$ cat src/rtl/pipe123_pkg.sv
// Shared types and constants for the three-stage add pipeline and its drain buffer.
// The saturating increment lives here so every block counts events the same way.
package pipe123_pkg;

  localparam int WORD_W        = 8;
  localparam int PIPE_INFLIGHT = 3;

  typedef struct packed {
    logic              valid;
    logic [WORD_W-1:0] data;
  } slot_t;

  function automatic logic [7:0] sat_inc8(input logic [7:0] value);
    if (value == 8'hFF) begin
      return value;
    end else begin
      return value + 8'd1;
    end
  endfunction

endpackage

$ cat src/rtl/pipe123_drain.sv
// Drain buffer: absorbs the pipeline's unthrottled slot stream into a FWFT FIFO,
// presents it with ready/valid, warns early via almost_full and counts dropped words.
module pipe123_drain
  import pipe123_pkg::*;
#(
  parameter int DEPTH       = 8,
  parameter int AFULL_SLACK = PIPE_INFLIGHT
) (
  input  logic                     clk,
  input  logic                     rst,
  input  logic                     in_valid,
  input  logic [WORD_W-1:0]        in_data,
  output logic                     out_valid,
  output logic [WORD_W-1:0]        out_data,
  input  logic                     out_ready,
  output logic [$clog2(DEPTH):0]   level,
  output logic                     almost_full,
  output logic                     overflow,
  output logic [7:0]               drop_count,
  input  logic                     clr_overflow
);

  localparam int AW = $clog2(DEPTH);
  localparam int LW = AW + 1;
  localparam logic [LW-1:0] AFULL_LEVEL = LW'(DEPTH - AFULL_SLACK);

  slot_t             in_slot_s;
  logic [WORD_W-1:0] mem_r [DEPTH];
  logic [LW-1:0]     wr_ptr_r;
  logic [LW-1:0]     rd_ptr_r;
  logic [LW-1:0]     wr_ptr_nxt_s;
  logic [LW-1:0]     rd_ptr_nxt_s;
  logic [LW-1:0]     level_nxt_s;
  logic [WORD_W-1:0] head_nxt_s;
  logic              full_s;
  logic              pop_s;
  logic              push_s;
  logic              drop_s;
  logic              out_valid_r;
  logic [WORD_W-1:0] out_data_r;
  logic [LW-1:0]     level_r;
  logic              almost_full_r;
  logic              overflow_r;
  logic [7:0]        drop_count_r;

  assign in_slot_s = '{valid: in_valid, data: in_data};

  // Handshake decode and next-state pointers; the head word for next cycle is
  // looked up here so every downstream-facing output can be a plain register.
  always_comb begin
    full_s       = (wr_ptr_r[AW-1:0] == rd_ptr_r[AW-1:0]) && (wr_ptr_r[AW] != rd_ptr_r[AW]);
    pop_s        = out_valid_r & out_ready;
    push_s       = in_slot_s.valid & (~full_s | pop_s);
    drop_s       = in_slot_s.valid & full_s & ~pop_s;
    wr_ptr_nxt_s = wr_ptr_r;
    rd_ptr_nxt_s = rd_ptr_r;
    head_nxt_s   = {WORD_W{1'b0}};
    if (push_s) begin
      wr_ptr_nxt_s = wr_ptr_r + LW'(1);
    end else begin
      wr_ptr_nxt_s = wr_ptr_r;
    end
    if (pop_s) begin
      rd_ptr_nxt_s = rd_ptr_r + LW'(1);
    end else begin
      rd_ptr_nxt_s = rd_ptr_r;
    end
    level_nxt_s = wr_ptr_nxt_s - rd_ptr_nxt_s;
    // A new head that coincides with the slot being written is the incoming word.
    if (level_nxt_s == LW'(0)) begin
      head_nxt_s = {WORD_W{1'b0}};
    end else if (push_s && (rd_ptr_nxt_s[AW-1:0] == wr_ptr_r[AW-1:0])) begin
      head_nxt_s = in_slot_s.data;
    end else begin
      head_nxt_s = mem_r[rd_ptr_nxt_s[AW-1:0]];
    end
  end

  // Storage array; contents deliberately survive reset.
  always_ff @(posedge clk) begin
    if (push_s) begin
      mem_r[wr_ptr_r[AW-1:0]] <= in_slot_s.data;
    end
  end

  // Pointers and registered output view of the FIFO.
  always_ff @(posedge clk or negedge rst) begin
    if (!rst) begin
      wr_ptr_r      <= LW'(0);
      rd_ptr_r      <= LW'(0);
      out_valid_r   <= 1'b0;
      out_data_r    <= {WORD_W{1'b0}};
      level_r       <= LW'(0);
      almost_full_r <= 1'b0;
    end else begin
      wr_ptr_r      <= wr_ptr_nxt_s;
      rd_ptr_r      <= rd_ptr_nxt_s;
      out_valid_r   <= (level_nxt_s != LW'(0));
      out_data_r    <= head_nxt_s;
      level_r       <= level_nxt_s;
      almost_full_r <= (level_nxt_s >= AFULL_LEVEL);
    end
  end

  // Sticky overflow flag and saturating drop counter; a drop beats a clear.
  always_ff @(posedge clk or negedge rst) begin
    if (!rst) begin
      overflow_r   <= 1'b0;
      drop_count_r <= 8'd0;
    end else if (drop_s) begin
      overflow_r   <= 1'b1;
      drop_count_r <= clr_overflow ? 8'd1 : sat_inc8(drop_count_r);
    end else if (clr_overflow) begin
      overflow_r   <= 1'b0;
      drop_count_r <= 8'd0;
    end else begin
      overflow_r   <= overflow_r;
      drop_count_r <= drop_count_r;
    end
  end

  assign out_valid   = out_valid_r;
  assign out_data    = out_data_r;
  assign level       = level_r;
  assign almost_full = almost_full_r;
  assign overflow    = overflow_r;
  assign drop_count  = drop_count_r;

endmodule
$ cat config.mk
export PLATFORM = ihp-sg13g2
export DESIGN_NAME = pipe123_drain
export DESIGN_NICKNAME = d
export VERILOG_FILES = /design/src/rtl/pipe123_pkg.sv /design/src/rtl/pipe123_drain.sv
export SDC_FILE = /design/constraint.sdc
export NUM_CORES = 1
export LEC_CHECK = 0
export ABC_CLOCK_PERIOD_IN_PS = 1700
export BUFFER_PORTS_ARGS = -buffer_cell sg13g2_buf_2
export CORE_ASPECT_RATIO = 0.5
export CORE_MARGIN = 20
export CORE_UTILIZATION = 32
export CTS_BUF_LIST = sg13g2_buf_4
export DETAILED_ROUTE_END_ITERATION = 10
export GPL_TIMING_DRIVEN = 0
export SLEW_MARGIN = 30
export SYNTH_ARGS = -nofsm -noshare
export SYNTH_HDL_FRONTEND = slang
export SYNTH_SLANG_ARGS = --single-unit
$ cat constraint.sdc
create_clock -name clk -period 1.7 [get_ports clk]
set_input_delay 0.085 -clock clk [delete_from_list [all_inputs] [get_ports clk]]
set_output_delay 0.085 -clock clk [all_outputs]
set_load 0.01 [all_outputs]
==> results.tsv, run 1 <==
stage	metric	value	unit
yosys	synthDistinctLibCells	32	
detailed_routing	drt-vias-per-instance	6.23	
die	core-area	26800	um^2
yosys	ys_seq_area_share	51.8	%
yosys	synth_common_cells	dfrbpq_1, mux2_1, buf_1, nand3_1, a21oi_1	
worst_setup_path	cp_top_family	buffers and inverters	
grt	grt_max_degree	17	
flow_run	max_cap_violations	0	
worst_setup_path	worst_setup_path_end_kind	register	
grt	track_usage	5.29	%
detailed_routing	drtAntennaViolNets	0	
detailed_routing	wl_per_cell	28.4	um
clocking	cts_tree	built	
cells_and_area	syn2layout_area_growth	18.7	%
worst_setup_path	r2r_slack	0.07	ns
timing	rsz0062_at_grt	true	
cells_and_area	num_antenna_cells	0	
timing	fmax	0.613	GHz
worst_setup_path	critPathLaunchType	register	
place	place_hpwl	13300	um
timing	fin_ws	0.0681	ns
timing	clock_skew	0.00845	ns
clocking	cts_sinks	95	
worst_setup_path	cpPeakStageDelay	0.21	ns
power_and_ir_drop	p_leak	1070	nW
yosys	synth_top_area_share	51.8	%
yosys	yosysMostFrequentCell	dfrbpq_1	
detailed_routing	route.metal4.wl	692	um
clocking	cts.clk_slew.worst_paths	0.05	ns
power_and_ir_drop	powerDensity	906	nW/um^2
clocking	clk_root_buffer_cell	buf_4	
clocking	cts_buffers	17	
yosys	netlist_area	8980	um^2
place	dp_slack	-0.568	ns
detailed_routing	drt_iter0_drc	177	
min_path	worstHoldPathCells	2	
die	start_util	33.5	%
grt	grt_pass1_wl	27200	um
run_status	status	finished, violations left	
die	io_pins	36	
die	die-height	158	um
detailed_routing	routed-wl-metal3	7450	um
timing	max_slew.worst_pin.slew	0.315	ns
yosys	ys_warn_count	1	
yosys	ys_ff_latch	95	
yosys	synth_flop_cell	dfrbpq_1	
yosys	synth_area_leaders	dfrbpq_1, mux2_1, mux4_1	
worst_setup_path	critPathBufInv	6	
worst_setup_path	worstPathCellList	buf_8 -> nand4_1 -> xor2_1 -> inv_1 -> buf_4 -> buf_8 -> buf_4 -> buf_8 -> a221oi_1 -> a21o_1 -> nand3_1	
die	die_x	277	um
worst_setup_path	cp.required	1.88	ns
cells_and_area	stdcell_count	623	
worst_setup_path	crit_top_cell	buf_8	
min_path	worstHoldPathType	in -> reg	
detailed_routing	drc	0	
worst_setup_path	arrival	1.81	ns
timing	slew_headroom	87.4	%
grt	grt_pass1_vias	3948	
die	num_rows	30	
worst_setup_path	ff2ff_path_depth	11	
worst_setup_path	cp_slowest_cell	dfrbpq_2	
timing	hold_viol	0	
clocking	htree_levels	4	
timing	drv_slew	0	
worst_setup_path	crit_fanout	8	
cells_and_area	drive_above_1_share	13.5	%
detailed_routing	wl_metal2	9520	um
run_status	violations	max-fanout violations	
place	numPortBuffers	25	
yosys	synth_top_area_cell	dfrbpq_1	
detailed_routing	postRouteWirelength	17700	um
die	die_area	43900	um^2
timing	drv_fanout	1	
timing	setup_violations	0	
worst_setup_path	worst-setup-path-type	reg -> reg	
power_and_ir_drop	peakVddDrop	14800	uV
timing	fin_crit_sh	96.0	%
yosys	avgSynthCellArea	19.5	um^2
yosys	synthCells	460	
clocking	cts_buffer_depth	2	
detailed_routing	drt-pass1-iter-count	4	
clocking	clkLatencyLatePin	0.30	ns
grt	antenna_found_initial	0	
place	gp_congestion	0.458	
place	place_inst	585	
worst_setup_path	cp_num_cells	11	
detailed_routing	vias	3883	
grt	grt_overflow	0	
die	tap_cells	0	
timing	post-route-min-period	1.63	ns
cells_and_area	final_nets	637	
## repair_timing
action | in CTS | in global routing
gates resized for setup | 37 | 19
pin swaps | 15 | 14
endpoints found under the setup margin | 80 | 48
endpoints found under the hold margin | 5 | 1
hold buffers | 5 | 1
setup buffers | 9 | 7
cloned | 0 | 0
## report_power, final
part           switching [mW]  internal (mW)
logic                    1.88           2.12
clock network           0.493          0.367
registers               0.328           4.47
## metal layers
layer / GRT usage (%) / up-vias / part of all wire (%)
Metal1: - / 1967 / -
Metal2: 13.5 / 1788 / 54
Metal3: 8.25 / 126 / 42
Metal4: 0 / 2 / 3.9
Metal5: 0 / - / 0.028
## sequential cells by signal (all words and copies together) (netlist names)
register,flops
level,4
mem_r,64
out_valid,1
almost_full,1
out_data,8
rd_ptr_r,4
drop_count,8
wr_ptr_r,4
overflow,1
## kinds of logic after synthesis
kind of cell,count (synthesis),synth area share (%)
compound gates,77,8.92
xor+xnor,23,3.72
buf+inv,71,6.14
flops,95,51.8
mux,74,16.7
other cells,1,0.0808
simple gates,119,12.6
## metrics by stage
stage | hold slack, ns | util [%] | area (um^2) | power (mW) | setup TNS [ns]
2_1_floorplan | 0.182 | - | 9440 | 7.41 | 0
3_3_place_gp | 0.284 | 36.0 | 9670 | 8.21 | -0.00330
3_5_place_dp | 0.257 | 37.0 | 9940 | 8.45 | -14.62
4_1_cts | 0.00883 | 38.9 | 10400 | 9.52 | 0
5_1_grt | 0.00605 | 39.7 | 10700 | 10.2 | -0.0423
6_report | 0.00819 | 39.7 | 10700 | 9.66 | 0
## worst paths after layout
| path | start | end |
|---|---|---|
| setup reg to reg | rd_ptr_r[0] | almost_full |
| min in group asynchronous | rst | overflow |
| hold reg to reg | overflow | overflow |
| setup / recovery | rd_ptr_r[0] | almost_full |
| hold / removal | in_data[4] | mem_r[5][4] |
| max in group asynchronous | rst | drop_count[7] |
## cell type report
cell class	count	area (um^2)
Buffer	42	432
Clock buffer	17	247
Clock inverter	1	5.44
Fill cell	1633	16200
Inverter	27	149
Multi-Input combinational cell	293	3790
Sequential cell	95	4660
Tie cell	64	464
Timing Repair Buffer	84	913
## worst reg2reg max path, stage by stage (launching register included)
cell	delay [ns]
dfrbpq_2	0.21
buf_8	0.08
nand4_1	0.11
xor2_1	0.19
inv_1	0.08
buf_4	0.10
buf_8	0.10
buf_4	0.09
buf_8	0.09
a221oi_1	0.20
a21o_1	0.17
nand3_1	0.07
## cells in the final DEF, fill, tap and decap left out, types with 2 or more instances in the layout
master,netlist,routed
nor2b_1,2,2
nand2b_1,2,2
nor2_1,12,11
buf_1,33,62
buf_4,4,32
xnor2_1,17,17
mux2_1,66,66
mux4_1,8,8
a221oi_1,11,11
nand3_1,33,33
or2_1,8,8
xor2_1,6,6
a21oi_2,1,3
nand2_1,20,20
dfrbpq_2,0,2
nand4_1,2,2
and2_1,4,4
a22oi_1,11,11
buf_8,3,8
buf_2,4,33
and3_1,13,13
buf_16,0,2
a21oi_1,29,27
dlygate4sd3_1,0,6
o21ai_1,20,20
or3_1,3,3
dfrbpq_1,95,93
a21o_1,5,5
inv_1,27,27
nor3_1,9,8
tiehi,1,64
nand3b_1,8,8
Note: power is estimated with default switching activity, not from simulation.
==> run 2: changes to the inputs <==
--- a/config.mk
+++ b/config.mk
@@ -7,7 +7,6 @@
 export LEC_CHECK = 0
 export ABC_CLOCK_PERIOD_IN_PS = 1700
 export BUFFER_PORTS_ARGS = -buffer_cell sg13g2_buf_2
-export CORE_ASPECT_RATIO = 0.5
 export CORE_MARGIN = 20
 export CORE_UTILIZATION = 32
 export CTS_BUF_LIST = sg13g2_buf_4
==> results.tsv, run 2 (synthesized netlist as in run 1, its figures left out) <==
stage	metric	value	unit	change
worst_setup_path	worst_setup_path_end_kind	register		unchanged
die	num_rows	43		was 30
clocking	clk_root_buffer_cell	buf_4		unchanged
grt	grt_pass1_wl	27800	um	was 27200 um
cells_and_area	stdcell_count	633		was 623
clocking	cts.clk_slew.worst_paths	0.05	ns	about the same
cells_and_area	final_cell_mix	dfrbpq_1, buf_1, mux2_1		was dfrbpq_1, mux2_1, tiehi
timing	fin_crit_sh	96.7	%	was 96.0%
place	dp_slack	-0.604	ns	was -0.568 ns
flow_run	max_cap_violations	0		unchanged
grt	grt_max_degree	17		unchanged
worst_setup_path	crit_fanout	7		was 8
worst_setup_path	critPathLaunchType	register		unchanged
grt	grt_pass1_vias	3978		was 3948
clocking	htree_levels	4		unchanged
timing	clock_skew	0.00979	ns	was 0.00845 ns
timing	setup_tns	0	ns	unchanged
cells_and_area	final_nets	647		was 637
place	place_inst	586		was 585
die	die-height	208	um	was 158 um
clocking	cts_tree	built		unchanged
place	gp_congestion	0.483		was 0.458
detailed_routing	drt_iter0_drc	271		was 177
die	die_x	208	um	was 277 um
die	core-area	27200	um^2	was 26800 um^2
min_path	worstHoldPathType	in -> reg		unchanged
detailed_routing	vias	3897		was 3883
worst_setup_path	worst-setup-path-type	reg -> reg		unchanged
timing	fmax	0.608	GHz	was 0.613 GHz
detailed_routing	drt-vias-per-instance	6.16		was 6.23
detailed_routing	wl_per_cell	28.6	um	was 28.4 um
power_and_ir_drop	p_leak	1080	nW	was 1070 nW
power_and_ir_drop	powerDensity	913	nW/um^2	was 906 nW/um^2
cells_and_area	syn2layout_area_growth	19.6	%	was 18.7%
timing	rsz0062_at_grt	true		unchanged
die	io_pins	36		unchanged
die	start_util	33.1	%	was 33.5%
cells_and_area	final_common_cell	dfrbpq_1		unchanged
detailed_routing	postRouteWirelength	18100	um	was 17700 um
place	numPortBuffers	25		unchanged
timing	hold_viol	0		unchanged
timing	holdWs	0.0270	ns	was 0.00819 ns
worst_setup_path	arrival	1.81	ns	about the same
clocking	clkLatencyLatePin	0.29	ns	was 0.30 ns
run_status	violations	max-fanout violations		unchanged
timing	drv_fanout	1		unchanged
timing	setup_violations	0		unchanged
die	tap_cells	0		unchanged
timing	drv_slew	0		unchanged
cells_and_area	num_antenna_cells	0		unchanged
power_and_ir_drop	power	9.81	mW	was 9.66 mW
clocking	cts_buffer_depth	2		unchanged
grt	track_usage	5.80	%	was 5.29%
timing	max_slew.worst_pin.slew	0.357	ns	was 0.315 ns
cells_and_area	fillers	1667		was 1633
worst_setup_path	cp.required	1.87	ns	was 1.88 ns
detailed_routing	drtAntennaViolNets	0		unchanged
detailed_routing	drc	0		unchanged
die	die_area	43100	um^2	was 43900 um^2
cells_and_area	largest_reg_flops	64		unchanged
worst_setup_path	r2r_slack	0.06	ns	was 0.07 ns
timing	slew_headroom	85.8	%	was 87.4%
place	place_hpwl	13600	um	was 13300 um
cells_and_area	drive_above_1_share	13.4	%	was 13.5%
grt	antenna_found_initial	0		unchanged
clocking	cts_buffers	17		unchanged
clocking	cts_sinks	95		unchanged
timing	post-route-min-period	1.64	ns	was 1.63 ns
power_and_ir_drop	peakVddDrop	8770	uV	was 14800 uV
detailed_routing	drt-pass1-iter-count	4		unchanged
timing	fin_ws	0.0563	ns	was 0.0681 ns
run_status	status	finished, violations left		unchanged
grt	grt_overflow	0		unchanged
## run 2: changes by cell type in the layout (fill, tap and decap cells not counted), moves of 2 or more
cell / change
buf_1: +9
buf_2: +6
buf_4: -7
dfrbpq_1: -2
dfrbpq_2: +2
## run 2: repair_timing
action / 4_1_cts / 5_1_grt
pin swaps: 14 / 17
endpoints found under the setup margin: 82 / 54
hold endpoints to repair: 3 / 3
gates resized for setup: 40 / 19
hold buffers: 3 / 3
setup buffers: 10 / 16
## run 2: critical path, stage by stage (launching register included)
cell      delay [ns]
dfrbpq_1        0.20
buf_8           0.08
buf_16          0.07
nand4_1         0.12
xor2_1          0.15
xnor2_1         0.12
buf_2           0.09
buf_8           0.08
and2_1          0.07
a221oi_1        0.17
or3_1           0.15
buf_1           0.11
and3_1          0.12
## run 2: power by group
group          switching [mW]  internal [mW]
clock                   0.467          0.367
combinational            1.95           2.19
sequential              0.357           4.48
total                    2.78           7.03
## run 2: routing by layer
metal	wire length, um	share of wire (%)	up-vias	GRT usage (%)
Metal2	9370	52	1794	14.0
Metal4	660	3.6	2	0.219
Metal3	8090	45	110	9.47
Metal1	-	-	1991	-
Metal5	3	0.017	-	0
## run 2: worst paths after layout
path,startpoint,end,depth (start not counted)
worst max-delay path,rd_ptr_r[0],out_data[7],12
worst min-delay path,clr_overflow,drop_count[0],4
worst max register to register,rd_ptr_r[0],out_data[7],12
worst min register to register,overflow,overflow,2
max in group asynchronous,rst,drop_count[6],4
min in group asynchronous,rst,wr_ptr_r[0],2
## run 2: final cells by class
| class | count | area [um^2] | share of cell area, % |
|---|---|---|---|
| Buffer | 41 | 381 | 3.55 |
| Multi-Input combinational cell | 293 | 3790 | 35.2 |
| Inverter | 27 | 149 | 1.38 |
| Tie cell | 64 | 464 | 4.32 |
| Clock buffer | 17 | 247 | 2.30 |
| Clock inverter | 1 | 5.44 | 0.0507 |
| Timing Repair Buffer | 95 | 1050 | 9.78 |
| Sequential cell | 95 | 4660 | 43.4 |
## run 2: per-stage QoR
stage	area (um^2)	util (%)
after detailed placement	9940	36.6
after floorplan	9440	-
after CTS	10500	38.6
final	10700	39.6
after global routing	10700	39.6
after global placement	9670	35.6
==> run 3: changes to the inputs <==
--- a/config.mk
+++ b/config.mk
@@ -12,6 +12,7 @@
 export CTS_BUF_LIST = sg13g2_buf_4
 export DETAILED_ROUTE_END_ITERATION = 10
 export GPL_TIMING_DRIVEN = 0
+export RECOVER_POWER = 100
 export SLEW_MARGIN = 30
 export SYNTH_ARGS = -nofsm -noshare
 export SYNTH_HDL_FRONTEND = slang
==> results.tsv, run 3 (synthesized netlist as in run 1, its figures left out) <==
stage	metric	value	unit	change
run_status	status	finished, violations left		unchanged
run_status	violations	max-fanout violations		unchanged
timing	drv_slew	0		unchanged
power_and_ir_drop	swShare	28.4	%	was 28.3%
detailed_routing	drc	0		unchanged
cells_and_area	drive_above_1_share	9.79	%	was 13.4%
power_and_ir_drop	pwr-share-comb	42.0	%	was 42.2%
cells_and_area	final_cell_mix	buf_1, dfrbpq_1, mux2_1		was dfrbpq_1, buf_1, mux2_1
worst_setup_path	worstPathCellList	buf_8 -> buf_16 -> nand4_1 -> xor2_1 -> xnor2_1 -> buf_2 -> buf_8 -> and2_1 -> a221oi_1 -> or3_1 -> buf_1 -> and3_1		unchanged
clocking	cts_buffer_depth	2		unchanged
power_and_ir_drop	seq_power_share	49.4	%	was 49.3%
grt	grt_pass1_vias	3978		unchanged
cells_and_area	num_antenna_cells	0		unchanged
die	die_x	208	um	unchanged
grt	grt_pass1_wl	27800	um	unchanged
place	place_inst	586		unchanged
worst_setup_path	critPathBufInv	5		unchanged
power_and_ir_drop	pwr-share-clk	8.5	%	about the same
detailed_routing	route.metal4.wl	763	um	was 660 um
worst_setup_path	cp_slowest_cell	dfrbpq_1		unchanged
die	start_util	33.1	%	unchanged
timing	clock_skew	0.00971	ns	was 0.00979 ns
timing	drv_fanout	1		unchanged
power_and_ir_drop	powerDensity	914	nW/um^2	was 913 nW/um^2
worst_setup_path	crit_top_cell	buf_8		unchanged
die	tap_cells	0		unchanged
timing	setup_violations	0		unchanged
clocking	cts_buffers	17		unchanged
place	place_hpwl	13600	um	unchanged
grt	grt_max_degree	17		unchanged
timing	rsz0062_at_grt	true		unchanged
min_path	worstHoldPathType	in -> reg		unchanged
grt	track_usage	5.80	%	unchanged
worst_setup_path	crit_fanout	7		unchanged
worst_setup_path	critPathLaunchType	register		unchanged
clocking	htree_levels	4		unchanged
timing	setup_tns	0	ns	unchanged
power_and_ir_drop	switchingPower	2.78	mW	about the same
cells_and_area	largest_reg_flops	64		unchanged
die	core-area	27200	um^2	unchanged
detailed_routing	drt-vias-per-instance	6.21		was 6.16
cells_and_area	stdcell_area	10700	um^2	about the same
timing	hold_viol	0		unchanged
detailed_routing	drt-pass1-iter-count	4		unchanged
clocking	cts_tree	built		unchanged
cells_and_area	syn2layout_area_growth	19.1	%	was 19.6%
worst_setup_path	cp_top_family	simple AND/OR/NAND/NOR gates		unchanged
grt	grt_overflow	0		unchanged
worst_setup_path	worst_setup_path_end_kind	register		unchanged
detailed_routing	wl_per_cell	28.6	um	about the same
power_and_ir_drop	power	9.78	mW	was 9.81 mW
detailed_routing	drtAntennaViolNets	0		unchanged
detailed_routing	routed-wl-metal3	8080	um	was 8090 um
worst_setup_path	worst-setup-path-type	reg -> reg		unchanged
detailed_routing	postRouteWirelength	18100	um	about the same
cells_and_area	final_nets	647		unchanged
die	num_rows	43		unchanged
place	numPortBuffers	25		unchanged
worst_setup_path	cp.required	1.87	ns	about the same
timing	slew_headroom	85.9	%	was 85.8%
die	die_area	43100	um^2	unchanged
timing	fmax	0.609	GHz	was 0.608 GHz
clocking	cts_sinks	95		unchanged
power_and_ir_drop	internal_power	7.00	mW	was 7.03 mW
clocking	cts.clk_slew.worst_paths	0.05	ns	about the same
detailed_routing	vias	3934		was 3897
detailed_routing	drt_iter0_drc	259		was 271
clocking	clk_root_buffer_cell	buf_4		unchanged
worst_setup_path	arrival	1.81	ns	about the same
grt	antenna_found_initial	0		unchanged
timing	max_slew.worst_pin.slew	0.354	ns	was 0.357 ns
power_and_ir_drop	p_leak	1080	nW	about the same
cells_and_area	final_common_cell	buf_1		was dfrbpq_1
timing	post-route-min-period	1.64	ns	about the same
flow_run	max_cap_violations	0		unchanged
detailed_routing	wl_metal2	9240	um	was 9370 um
power_and_ir_drop	peakVddDrop	8800	uV	was 8770 uV
timing	fin_crit_sh	96.5	%	was 96.7%
cells_and_area	stdcell_count	633		unchanged
clocking	clkLatencyLatePin	0.29	ns	about the same
place	gp_congestion	0.483		unchanged
die	die-height	208	um	unchanged
die	io_pins	36		unchanged
place	postPlaceCellArea	9940	um^2	unchanged
worst_setup_path	cpPeakStageDelay	0.20	ns	about the same
[run 3: changes by cell type in the layout (fill, tap and decap cells not counted)]
| cell | before | now |
|---|---|---|
| buf_2 | 39 | 16 |
| buf_1 | 71 | 94 |
[run 3: worst register-to-register path: stages, from the launching register on]
cell and delay [ns]:
dfrbpq_1 0.20, buf_8 0.08, buf_16 0.07, nand4_1 0.13, xor2_1 0.15, xnor2_1 0.12
buf_2 0.09, buf_8 0.08, and2_1 0.07, a221oi_1 0.17, or3_1 0.14, buf_1 0.11
and3_1 0.12
[run 3: repair_timing]
item	in CTS	in global routing
cloned	0	0
resized for setup	40	19
endpoints found under the hold margin	3	3
hold buffers	3	3
pin swaps	14	17
setup buffers	10	16
setup endpoints to repair	82	54
[run 3: final timing paths]
path / depth (start not counted) / endpoint / slack (ns) / startpoint
max reg2reg: 12 / out_data[7] / 0.06 / rd_ptr_r[0]
min: 4 / drop_count[0] / 0.03 / clr_overflow
min in group asynchronous: 2 / overflow / 0.13 / rst
max in group asynchronous: 4 / drop_count[6] / 0.82 / rst
max: 12 / out_data[7] / 0.06 / rd_ptr_r[0]
min reg2reg: 2 / overflow / 0.30 / overflow
[run 3: layer usage]
layer / GRT usage, % / vias to the layer above / share of wire [%]
Metal2: 14.0 / 1805 / 51
Metal1: - / 1993 / -
Metal4: 0.219 / 0 / 4.2
Metal3: 9.47 / 136 / 45
Metal5: 0 / - / 0
[run 3: power by group through the flow]
stage | Sequential, mW | Combinational [mW] | Clock (mW)
6_report | 4.83 | 4.11 | 0.836
5_1_grt | 4.91 | 4.45 | 0.936
4_1_cts | 4.82 | 3.92 | 0.855
3_5_place_dp | 4.86 | 3.62 | 0
3_3_place_gp | 4.81 | 3.41 | 0
2_1_floorplan | 4.77 | 2.64 | 0
[run 3: area by class of cell]
class,instances,area (um^2)
inverters,27,149
clock buffers,17,247
fillers,1675,16400
tie cells,64,464
flip-flops and latches,95,4660
multi-input cells,293,3790
plain buffers,41,381
clock inverters,1,5.44
repair buffers,95,1010
[run 3: per-stage QoR]
stage	setup WS [ns]	hold WS, ns	utilization (%)
6_report	0.0591	0.0283	39.4
2_1_floorplan	0.230	0.182	-
3_5_place_dp	-0.604	0.284	36.6
3_3_place_gp	-0.0357	0.281	35.6
5_1_grt	-0.0196	0.00264	39.4
4_1_cts	-0.0136	0.00110	38.6
